--- config.mk ---
export PLATFORM = asap7
export DESIGN_NAME = timetag_frame_streamer
export DESIGN_NICKNAME = d
export VERILOG_FILES = /design/src/rtl/timetag_pkg.sv /design/src/rtl/timetag_sync_fifo.sv /design/src/rtl/timetag_frame_streamer.sv
export SDC_FILE = /design/constraint.sdc
export NUM_CORES = 2
export LEC_CHECK = 0
export ABC_CLOCK_PERIOD_IN_PS = 780
export BUFFER_PORTS_ARGS = -buffer_cell BUFx2_ASAP7_75t_R
export CAP_MARGIN = 25
export CELL_PAD_IN_SITES_DETAIL_PLACEMENT = 1
export CELL_PAD_IN_SITES_GLOBAL_PLACEMENT = 1
export CORE_ASPECT_RATIO = 0.5
export CORE_MARGIN = 1.5
export CORE_UTILIZATION = 55
export CORNER = TC
export CTS_CLUSTER_DIAMETER = 20
export DETAILED_ROUTE_END_ITERATION = 6
export PLACE_DENSITY = 0.92
export SETUP_SLACK_MARGIN = 30.0
export SLEW_MARGIN = 40
export SYNTH_ARGS = -nofsm -noshare
export SYNTH_HDL_FRONTEND = slang
export SYNTH_SLANG_ARGS = --single-unit
--- constraint.sdc ---
# times in ps, capacitances in fF
create_clock -name clk -period 780 [get_ports clk]
set_input_delay 195 -clock clk [delete_from_list [all_inputs] [get_ports clk]]
set_output_delay 195 -clock clk [all_outputs]
set_load 2 [all_outputs]
--- src/rtl/timetag_pkg.sv ---
// Shared constants, FSM state encoding and sizing helper for the time-tag frame streamer.
package timetag_pkg;

  localparam logic [7:0] HEADER_BYTE_DEFAULT = 8'hA5;
  localparam int DROP_CNT_W   = 8;
  localparam int DROP_TOTAL_W = 16;

  typedef enum logic [2:0] {
    ST_IDLE = 3'd0,
    ST_WAIT = 3'd1,
    ST_HDR  = 3'd2,
    ST_DATA = 3'd3,
    ST_TRL  = 3'd4
  } state_e;

  function automatic int ceil_div8(input int bits);
    return (bits + 7) / 8;
  endfunction

endpackage

--- src/rtl/timetag_sync_fifo.sv ---
// Single-clock record FIFO with registered read data; o_data updates on the cycle after a pop.
module timetag_sync_fifo #(
  parameter int WIDTH = 8,
  parameter int DEPTH = 16
) (
  input  logic                   clk,
  input  logic                   reset,
  input  logic                   i_push,
  input  logic [WIDTH-1:0]       i_data,
  input  logic                   i_pop,
  output logic [WIDTH-1:0]       o_data,
  output logic                   o_full,
  output logic                   o_empty,
  output logic [$clog2(DEPTH):0] o_level
);

  localparam int AW    = $clog2(DEPTH);
  localparam int LVL_W = AW + 1;

  logic [WIDTH-1:0] r_mem [DEPTH];
  logic [AW-1:0]    r_wr_ptr;
  logic [AW-1:0]    r_rd_ptr;
  logic [LVL_W-1:0] r_level;
  logic [WIDTH-1:0] r_rd_data;
  logic             w_do_push;
  logic             w_do_pop;

  assign o_full    = (r_level == LVL_W'(DEPTH));
  assign o_empty   = (r_level == {LVL_W{1'b0}});
  assign w_do_push = i_push & ~o_full;
  assign w_do_pop  = i_pop & ~o_empty;
  assign o_data    = r_rd_data;
  assign o_level   = r_level;

  // Record storage; contents need no reset because the level gates every read.
  always_ff @(posedge clk) begin
    if (w_do_push) begin
      r_mem[r_wr_ptr] <= i_data;
    end
  end

  // Pointers wrap naturally at DEPTH (power of two); level tracks push/pop.
  always_ff @(posedge clk) begin
    if (reset) begin
      r_wr_ptr  <= {AW{1'b0}};
      r_rd_ptr  <= {AW{1'b0}};
      r_level   <= {LVL_W{1'b0}};
      r_rd_data <= {WIDTH{1'b0}};
    end else begin
      if (w_do_push) begin
        r_wr_ptr <= r_wr_ptr + AW'(1);
      end
      if (w_do_pop) begin
        r_rd_ptr  <= r_rd_ptr + AW'(1);
        r_rd_data <= r_mem[r_rd_ptr];
      end
      case ({w_do_push, w_do_pop})
        2'b10:   r_level <= r_level + LVL_W'(1);
        2'b01:   r_level <= r_level - LVL_W'(1);
        default: r_level <= r_level;
      endcase
    end
  end

endmodule

--- src/rtl/timetag_frame_streamer.sv ---
// Buffers tagger records and streams each one as header, LSB-first payload and drop-count trailer
// over a registered valid/ready byte interface.
module timetag_frame_streamer
  import timetag_pkg::*;
#(
  parameter int         REC_WIDTH   = 143,
  parameter int         FIFO_DEPTH  = 16,
  parameter logic [7:0] HEADER_BYTE = HEADER_BYTE_DEFAULT,
  localparam int        NBYTES      = ceil_div8(REC_WIDTH),
  localparam int        LVL_W       = $clog2(FIFO_DEPTH) + 1
) (
  input  logic                    clk,
  input  logic                    reset,
  input  logic                    activate,
  input  logic                    rec_valid,
  input  logic [REC_WIDTH-1:0]    rec_data,
  output logic                    out_valid,
  input  logic                    out_ready,
  output logic [7:0]              out_byte,
  output logic [LVL_W-1:0]        fifo_level,
  output logic [DROP_TOTAL_W-1:0] drop_total,
  output logic                    busy
);

  localparam int SH_W  = NBYTES * 8;
  localparam int IDX_W = (NBYTES > 1) ? $clog2(NBYTES) : 1;
  localparam logic [IDX_W-1:0] IDX_LAST = IDX_W'(NBYTES - 1);

  state_e                  r_state;
  state_e                  w_state_nx;
  logic [IDX_W-1:0]        r_idx;
  logic [IDX_W-1:0]        w_idx_nx;
  logic [SH_W-1:0]         r_shreg;
  logic [SH_W-1:0]         w_shreg_nx;
  logic                    r_out_valid;
  logic                    w_out_valid_nx;
  logic [7:0]              r_out_byte;
  logic [7:0]              w_out_byte_nx;
  logic                    r_busy;
  logic                    w_busy_nx;
  logic                    w_pop;
  logic                    w_xfer;
  logic                    w_trl_done;
  logic                    w_push;
  logic                    w_drop;
  logic                    w_full;
  logic                    w_empty;
  logic [REC_WIDTH-1:0]    w_rd_data;
  logic [LVL_W-1:0]        w_fifo_level;
  logic [DROP_CNT_W-1:0]   r_drop_cnt;
  logic [DROP_TOTAL_W-1:0] r_drop_total;

  assign w_push     = rec_valid & activate & ~w_full;
  assign w_drop     = rec_valid & activate & w_full;
  assign w_xfer     = r_out_valid & out_ready;
  assign w_trl_done = (r_state == ST_TRL) & w_xfer;

  timetag_sync_fifo #(
    .WIDTH (REC_WIDTH),
    .DEPTH (FIFO_DEPTH)
  ) u_fifo (
    .clk     (clk),
    .reset   (reset),
    .i_push  (w_push),
    .i_data  (rec_data),
    .i_pop   (w_pop),
    .o_data  (w_rd_data),
    .o_full  (w_full),
    .o_empty (w_empty),
    .o_level (w_fifo_level)
  );

  // Framing FSM: each handshake loads the following byte directly, so bytes can go back-to-back.
  always_comb begin
    w_state_nx     = r_state;
    w_idx_nx       = r_idx;
    w_shreg_nx     = r_shreg;
    w_out_valid_nx = r_out_valid;
    w_out_byte_nx  = r_out_byte;
    w_pop          = 1'b0;
    case (r_state)
      ST_IDLE: begin
        if (activate) begin
          w_state_nx = ST_WAIT;
        end else begin
          w_state_nx = ST_IDLE;
        end
      end
      ST_WAIT: begin
        if (!activate) begin
          w_state_nx = ST_IDLE;
        end else if (!w_empty) begin
          w_pop      = 1'b1;
          w_state_nx = ST_HDR;
        end else begin
          w_state_nx = ST_WAIT;
        end
      end
      ST_HDR: begin
        // The popped record becomes readable on entry to HDR, so capture it with the header.
        if (!r_out_valid) begin
          w_out_valid_nx = 1'b1;
          w_out_byte_nx  = HEADER_BYTE;
          w_shreg_nx     = SH_W'(w_rd_data);
        end else if (out_ready) begin
          w_out_byte_nx = r_shreg[7:0];
          w_shreg_nx    = r_shreg >> 4'd8;
          w_idx_nx      = {IDX_W{1'b0}};
          w_state_nx    = ST_DATA;
        end else begin
          w_state_nx = ST_HDR;
        end
      end
      ST_DATA: begin
        if (w_xfer) begin
          if (r_idx == IDX_LAST) begin
            w_out_byte_nx = r_drop_cnt;
            w_state_nx    = ST_TRL;
          end else begin
            w_out_byte_nx = r_shreg[7:0];
            w_shreg_nx    = r_shreg >> 4'd8;
            w_idx_nx      = r_idx + IDX_W'(1);
          end
        end else begin
          w_state_nx = ST_DATA;
        end
      end
      ST_TRL: begin
        if (w_xfer) begin
          w_out_valid_nx = 1'b0;
          w_out_byte_nx  = 8'h00;
          if (activate) begin
            w_state_nx = ST_WAIT;
          end else begin
            w_state_nx = ST_IDLE;
          end
        end else begin
          w_state_nx = ST_TRL;
        end
      end
      default: begin
        w_state_nx     = ST_IDLE;
        w_out_valid_nx = 1'b0;
        w_out_byte_nx  = 8'h00;
      end
    endcase
    w_busy_nx = (w_state_nx == ST_HDR) || (w_state_nx == ST_DATA) || (w_state_nx == ST_TRL);
  end

  // FSM state, byte shifter and registered handshake outputs.
  always_ff @(posedge clk) begin
    if (reset) begin
      r_state     <= ST_IDLE;
      r_idx       <= {IDX_W{1'b0}};
      r_shreg     <= {SH_W{1'b0}};
      r_out_valid <= 1'b0;
      r_out_byte  <= 8'h00;
      r_busy      <= 1'b0;
    end else begin
      r_state     <= w_state_nx;
      r_idx       <= w_idx_nx;
      r_shreg     <= w_shreg_nx;
      r_out_valid <= w_out_valid_nx;
      r_out_byte  <= w_out_byte_nx;
      r_busy      <= w_busy_nx;
    end
  end

  // Per-frame drop count restarts on the trailer handshake, keeping a drop from that same cycle.
  always_ff @(posedge clk) begin
    if (reset) begin
      r_drop_cnt <= {DROP_CNT_W{1'b0}};
    end else if (w_trl_done) begin
      r_drop_cnt <= w_drop ? DROP_CNT_W'(1) : {DROP_CNT_W{1'b0}};
    end else if (w_drop && (r_drop_cnt != {DROP_CNT_W{1'b1}})) begin
      r_drop_cnt <= r_drop_cnt + DROP_CNT_W'(1);
    end else begin
      r_drop_cnt <= r_drop_cnt;
    end
  end

  // Lifetime drop total, saturating.
  always_ff @(posedge clk) begin
    if (reset) begin
      r_drop_total <= {DROP_TOTAL_W{1'b0}};
    end else if (w_drop && (r_drop_total != {DROP_TOTAL_W{1'b1}})) begin
      r_drop_total <= r_drop_total + DROP_TOTAL_W'(1);
    end else begin
      r_drop_total <= r_drop_total;
    end
  end

  assign out_valid  = r_out_valid;
  assign out_byte   = r_out_byte;
  assign fifo_level = w_fifo_level;
  assign drop_total = r_drop_total;
  assign busy       = r_busy;

endmodule

* After elaboration in Yosys (flattened, before gate mapping)
Memory sizes are Yosys's and may differ from the RTL's. A register that Yosys moved wholly into a read port is not among the register bits.
Cells that the tools add are included.
** Operators by class
- Bitwise gates (word level) :: 11
- Add/subtract/negate cells :: 7
- Equality and inequality tests :: 19
- Reduce and logical (&&, ||, !) cells :: 15
- Mux-type cells :: 36
** Operators by type and width (number)
- $mux 144 :: 4
- $pmux 144 s2 :: 1
- $mux 8 :: 7
- $pmux 8 s4 :: 1
- $mux 5 :: 4
- $pmux 5 s2 :: 2
- $add 16x1->16 const B :: 1
- $ne 16x16->1 const B :: 1
- $pmux 3 s5 :: 1
- $eq 3x2->1 const B :: 4
- $mux 3 :: 4
- $add 5x1->5 const B :: 2
- $eq 5x5->1 const B :: 2
- $ne 2x2->1 const B :: 5
- $mux 1 :: 9
- $add 4x1->4 const B :: 2
- $add 8x1->8 const B :: 1
- $ne 8x8->1 const B :: 1
- $reduce_and 4->1 :: 2
- $and 1x1->1 :: 7
- $eq 3x3->1 const B :: 2
- $reduce_bool 2->1 :: 3
- $logic_not 5->1 :: 1
- $reduce_and 5->1 :: 1
- other kinds (14) :: 20
** Word-level totals
- Output and inout bits :: 31
- Bits in registers :: 199
- Bits in writable memories :: 2288
- Memories :: 1
- Input port bits :: 148
** Memory list
- u_fifo.r_mem :: depth 16, bits a word 143, read ports 1, clocked after memory_dff 1, wr ports 1, line timetag_sync_fifo.sv:20 : logic [WIDTH-1:0] r_mem [DEPTH];

* Logic depth before layout (Yosys ltp)
- Depth in word-level cells :: 7
- Depth in mapped cells :: 15
- Depth with buffers taken out :: 10

* Modules after synthesis
From an unflattened synthesis, not the netlist that was laid out.
** Unflattened totals
- Cells, all modules :: 13422
- Area, all modules :: 1724.756 um2
** Modules (own cells, without submodules)
- timetag_sync_fifo :: cells each 12503, times used 1, sequential area each 712.670 um2, area each 1588.622 um2
- timetag_frame_streamer :: cells each 919, times used 1, sequential area each 53.946 um2, area each 136.133 um2

* Least setup slack after synthesis
No wires, ideal clock.
- Path kind :: input to register
- Start :: input activate
- End :: register u_fifo.r_level[3] (netlist: u_fifo.o_level[3])
- Library setup time :: 19.5 ps
- Setup slack :: 222.4 ps
- Required time :: 760.5 ps
- Stages :: 14
- Arrival :: 538.1 ps
- Buffers on the path :: 4
- Cells stage by stage :: INVx1 OR4x1 BUFx6f BUFx3 BUFx2 BUFx2 NOR2x1 FAx1 INVx1 FAx1 INVx1 OR3x1 AND4x1 AO21x1
** On the way
- Longest elaborated chain between the ends :: 5
** RTL lines
- start, declared :: line timetag_frame_streamer.sv:14 : input logic activate,
- $mux 1 / $and 1x1->1 (equally long branches) :: line timetag_frame_streamer.sv:90, timetag_frame_streamer.sv:53
- $mux 1 / $and 1x1->1 (equally long branches) :: line timetag_frame_streamer.sv:81, timetag_frame_streamer.sv:53
- $and 1x1->1 (on tied branches) :: line timetag_sync_fifo.sv:31, timetag_sync_fifo.sv:30
- $eq 2x1->1 / $eq 2x2->1 (equally long branches) :: line timetag_sync_fifo.sv:57 : case ({w_do_push, w_do_pop})
- $pmux 5 s2 / $reduce_bool 2->1 (equally long branches)
- end signal, assigned :: line timetag_sync_fifo.sv:58 : 2'b10: r_level <= r_level + LVL_W'(1);
- end signal, assigned :: line timetag_sync_fifo.sv:59 : 2'b01: r_level <= r_level - LVL_W'(1);
- end signal, assigned :: line timetag_sync_fifo.sv:60 : default: r_level <= r_level;
- end, declared :: line timetag_sync_fifo.sv:23 : logic [LVL_W-1:0] r_level;
Several ways; a longest one is shown, not always the timed one.
A chain may end at the register's enable or synchronous reset.

==> run metrics <==
status=finished clean; chip width=82.4 microns; Least-Margin Pin Slew=293 ps; Total GRT Usage=around 15%; cells after synthesis=13.4k; diode count=0; hold path endpoint=out_byte[4]; Cell Area, Synth=roughly 1700 sq um; unrepaired setup endpoints after global routing=no; WHS Path Cells=1; endpoints failing setup=0; Initial DRT Pass Iterations=5; clock-pin slew on the worst setup and hold paths=20 ps; hold slack=58.6 ps; multi-input combinational cell area=between 800 and 900 sq um; RR Endpoint=u_fifo.o_data[38]; num rows=between 100 and 150; DP Area=1690 sq um; register bit total from synthesis=2,629; hold_sp=out_byte[4]; Synthesized Nets=~14k; # hold bufs at CTS=0; synth top area cells=DFFHQNx1 (44%), AO21x1 (14%), NOR2x1 (12%), OA211x2 (5.8%), NAND2x1 (4.0%); total number of vias=121k; synth warn=1; final WL=46.3 mm; GR Overflow Total=0; Post-CTS Setup Inserts=0; CP Data Arrival Time=724 ps; HP Class=flop to flop; ys async rst share=0%; CTS max path bufs=3; most frequent cells after synthesis=AO21x1 (2,692), DFFHQNx1 (2,629), NOR2x1 (2,374); DIE AREA=3520 sq um; Root Driver=BUFx16f; cell taking the most area after synthesis=DFFHQNx1; vias per inst=between 9 and 10; number of global-route vias before repair=between 100k and 150k; power per cell area=5380 nW/um^2; share of layout cells above drive strength 1=19.8%; Final GP Congestion=0.563; critical path class=flop to flop; post-synth cell types=between 40 and 50; Final ANT Viol Nets=0; design area=approximately 1800 sq um; CTS resizes=0; Final Hold Viols=0; most common cell in the netlist=AO21x1; crit end category=flop; clk sinks=approximately 2.6k; Synth top area share=~44%; IO Pins=179; core box area=3130 sq um; Area growth syn-to-layout=2.95%; effective utilization at floorplan=55.4%; DRC violations left=0; cts bufs inserted=120; DR iter-0 viols=between 3k and 4k; wire per inst=3.46 microns; Worst EP required=between 800 and 900 ps; setup TNS=0 ps; worst reg2reg path depth=7; final slew viol count=0; CTS tree=done; first-pass GRT wire length=65.0 mm; Reg area=767 sq um; input/output buffers=178; Worst Skew=20.0 ps; Peak VDD IR=~2.7 mV; R2R Setup Slk=161 ps; post-layout util=57.0%; # fillers=slightly above 20k; worst-path maximum fanout=90; die span in y=between 40 and 50 microns; H-tree depth=3; R2R Path Start=u_fifo.r_rd_ptr[1]; worst skew pair latency=122 ps; Layout Nets=roughly 13k; Max Freq=approximately 1.6 GHz; fin crit period=about 620 ps; max-capacitance violation count=0; Pwr Total=9.60 mW; Post-DP HPWL=approximately 26 mm; Static Leak=1810 nW; fin crit share=79.4%; top_reg_cell synth=DFFHQNx1; Avg Inst Size Synth=about 0.13 sq um; Setup crit start kind=flop; Max-Slew Margin vs Limit=around 8.6%; largest net degree at the start of global routing=between 150 and 200; post-synthesis sequential area ratio=between 40% and 50%
==> flip-flops by register name (all words and copies together) (netlist names) <==
| signal | flops |
|---|---|
| u_fifo.o_data | 143 |
| drop_total | 16 |
| out_byte | 8 |
| r_idx | 5 |
| out_valid | 1 |
| r_state | 3 |
| u_fifo.o_level | 5 |
| u_fifo.r_rd_ptr | 4 |
| u_fifo.r_wr_ptr | 4 |
| r_drop_cnt | 8 |
| r_shreg | 143 |
| busy | 1 |
| u_fifo.r_mem | 2288 |
==> cell families after synthesis <==
logic type,Yosys count,synth area share [%]
buf+inv,2060,8.40
xor+xnor,17,0.157
compound gates,4346,25.3
flops,2629,44.2
simple gates,4313,21.9
fa+ha+maj,2,0.0236
==> worst max-delay path, stage by stage (launching register included) <==
cell      delay, ps
DFFHQNx3        117
BUFx10           60
BUFx10           66
BUFx24           57
OA211x2          75
OR3x1            31
AO32x1           35
OA211x2          33
==> metal layers <==
layer	global-route usage (%)	wire length [microns]	up-vias
M7	0.0442	0	-
M5	2.19	1340	22
M6	0.0886	19	0
M1	-	-	43400
M3	30.6	22800	9452
M2	34.6	15200	67500
M4	3.08	6940	989
==> placed cells by master, fill, tap and decap left out, drive strengths merged, types with 12 or more instances in the layout <==
cell	Yosys	layout
AO22	21	21
OR3	254	254
OA31	27	27
AND3	215	215
AND2	446	446
AOI221	12	12
AO33	48	48
AO222	13	13
NAND2	802	802
OR4	53	53
OA21	182	182
DFFHQN	2629	2629
AND4	23	23
AO21	2772	2772
XNOR2	17	17
OR5	18	18
INV	824	844
AOI21	75	75
NOR2	2375	2375
AO32	47	47
OA211	869	869
BUF	1236	708
AOI22	139	139
AOI211	49	49
OAI21	78	78
OR2	114	114
==> per-stage QoR <==
step,setup slack [ps],instances
after floorplan,222,13400
after global placement,162,13100
after detailed placement,153,13100
after CTS,248,13300
after global routing,183,13400
final,161,13400
==> final cells by class <==
type,count,share of cell area [%]
Multi-Input combinational cell,8678,46.0
Sequential cell,2629,43.0
Timing Repair Buffer,503,4.13
Clock buffer,205,3.84
Inverter,824,2.04
Tap cell,514,0.840
Clock inverter,23,0.173
==> power by group <==
group          switching [mW]  internal, mW
combinational           0.656         0.754
clock                    1.43          1.96
sequential              0.262          4.54
==> worst max-delay path by stage <==
stage	startpoint	end	slack [ps]
3_5_place_dp	activate	u_fifo.r_mem[1][96]	153
5_1_grt	u_fifo.r_rd_ptr[1]	u_fifo.o_data[38]	183
3_3_place_gp	activate	u_fifo.r_mem[1][96]	162
2_1_floorplan	activate	u_fifo.o_level[3]	222
4_1_cts	u_fifo.o_level[2]	u_fifo.r_mem[13][9]	248
6_report	u_fifo.r_rd_ptr[1]	u_fifo.o_data[38]	161
No activity file was read; power rests on OpenSTA's default activity.
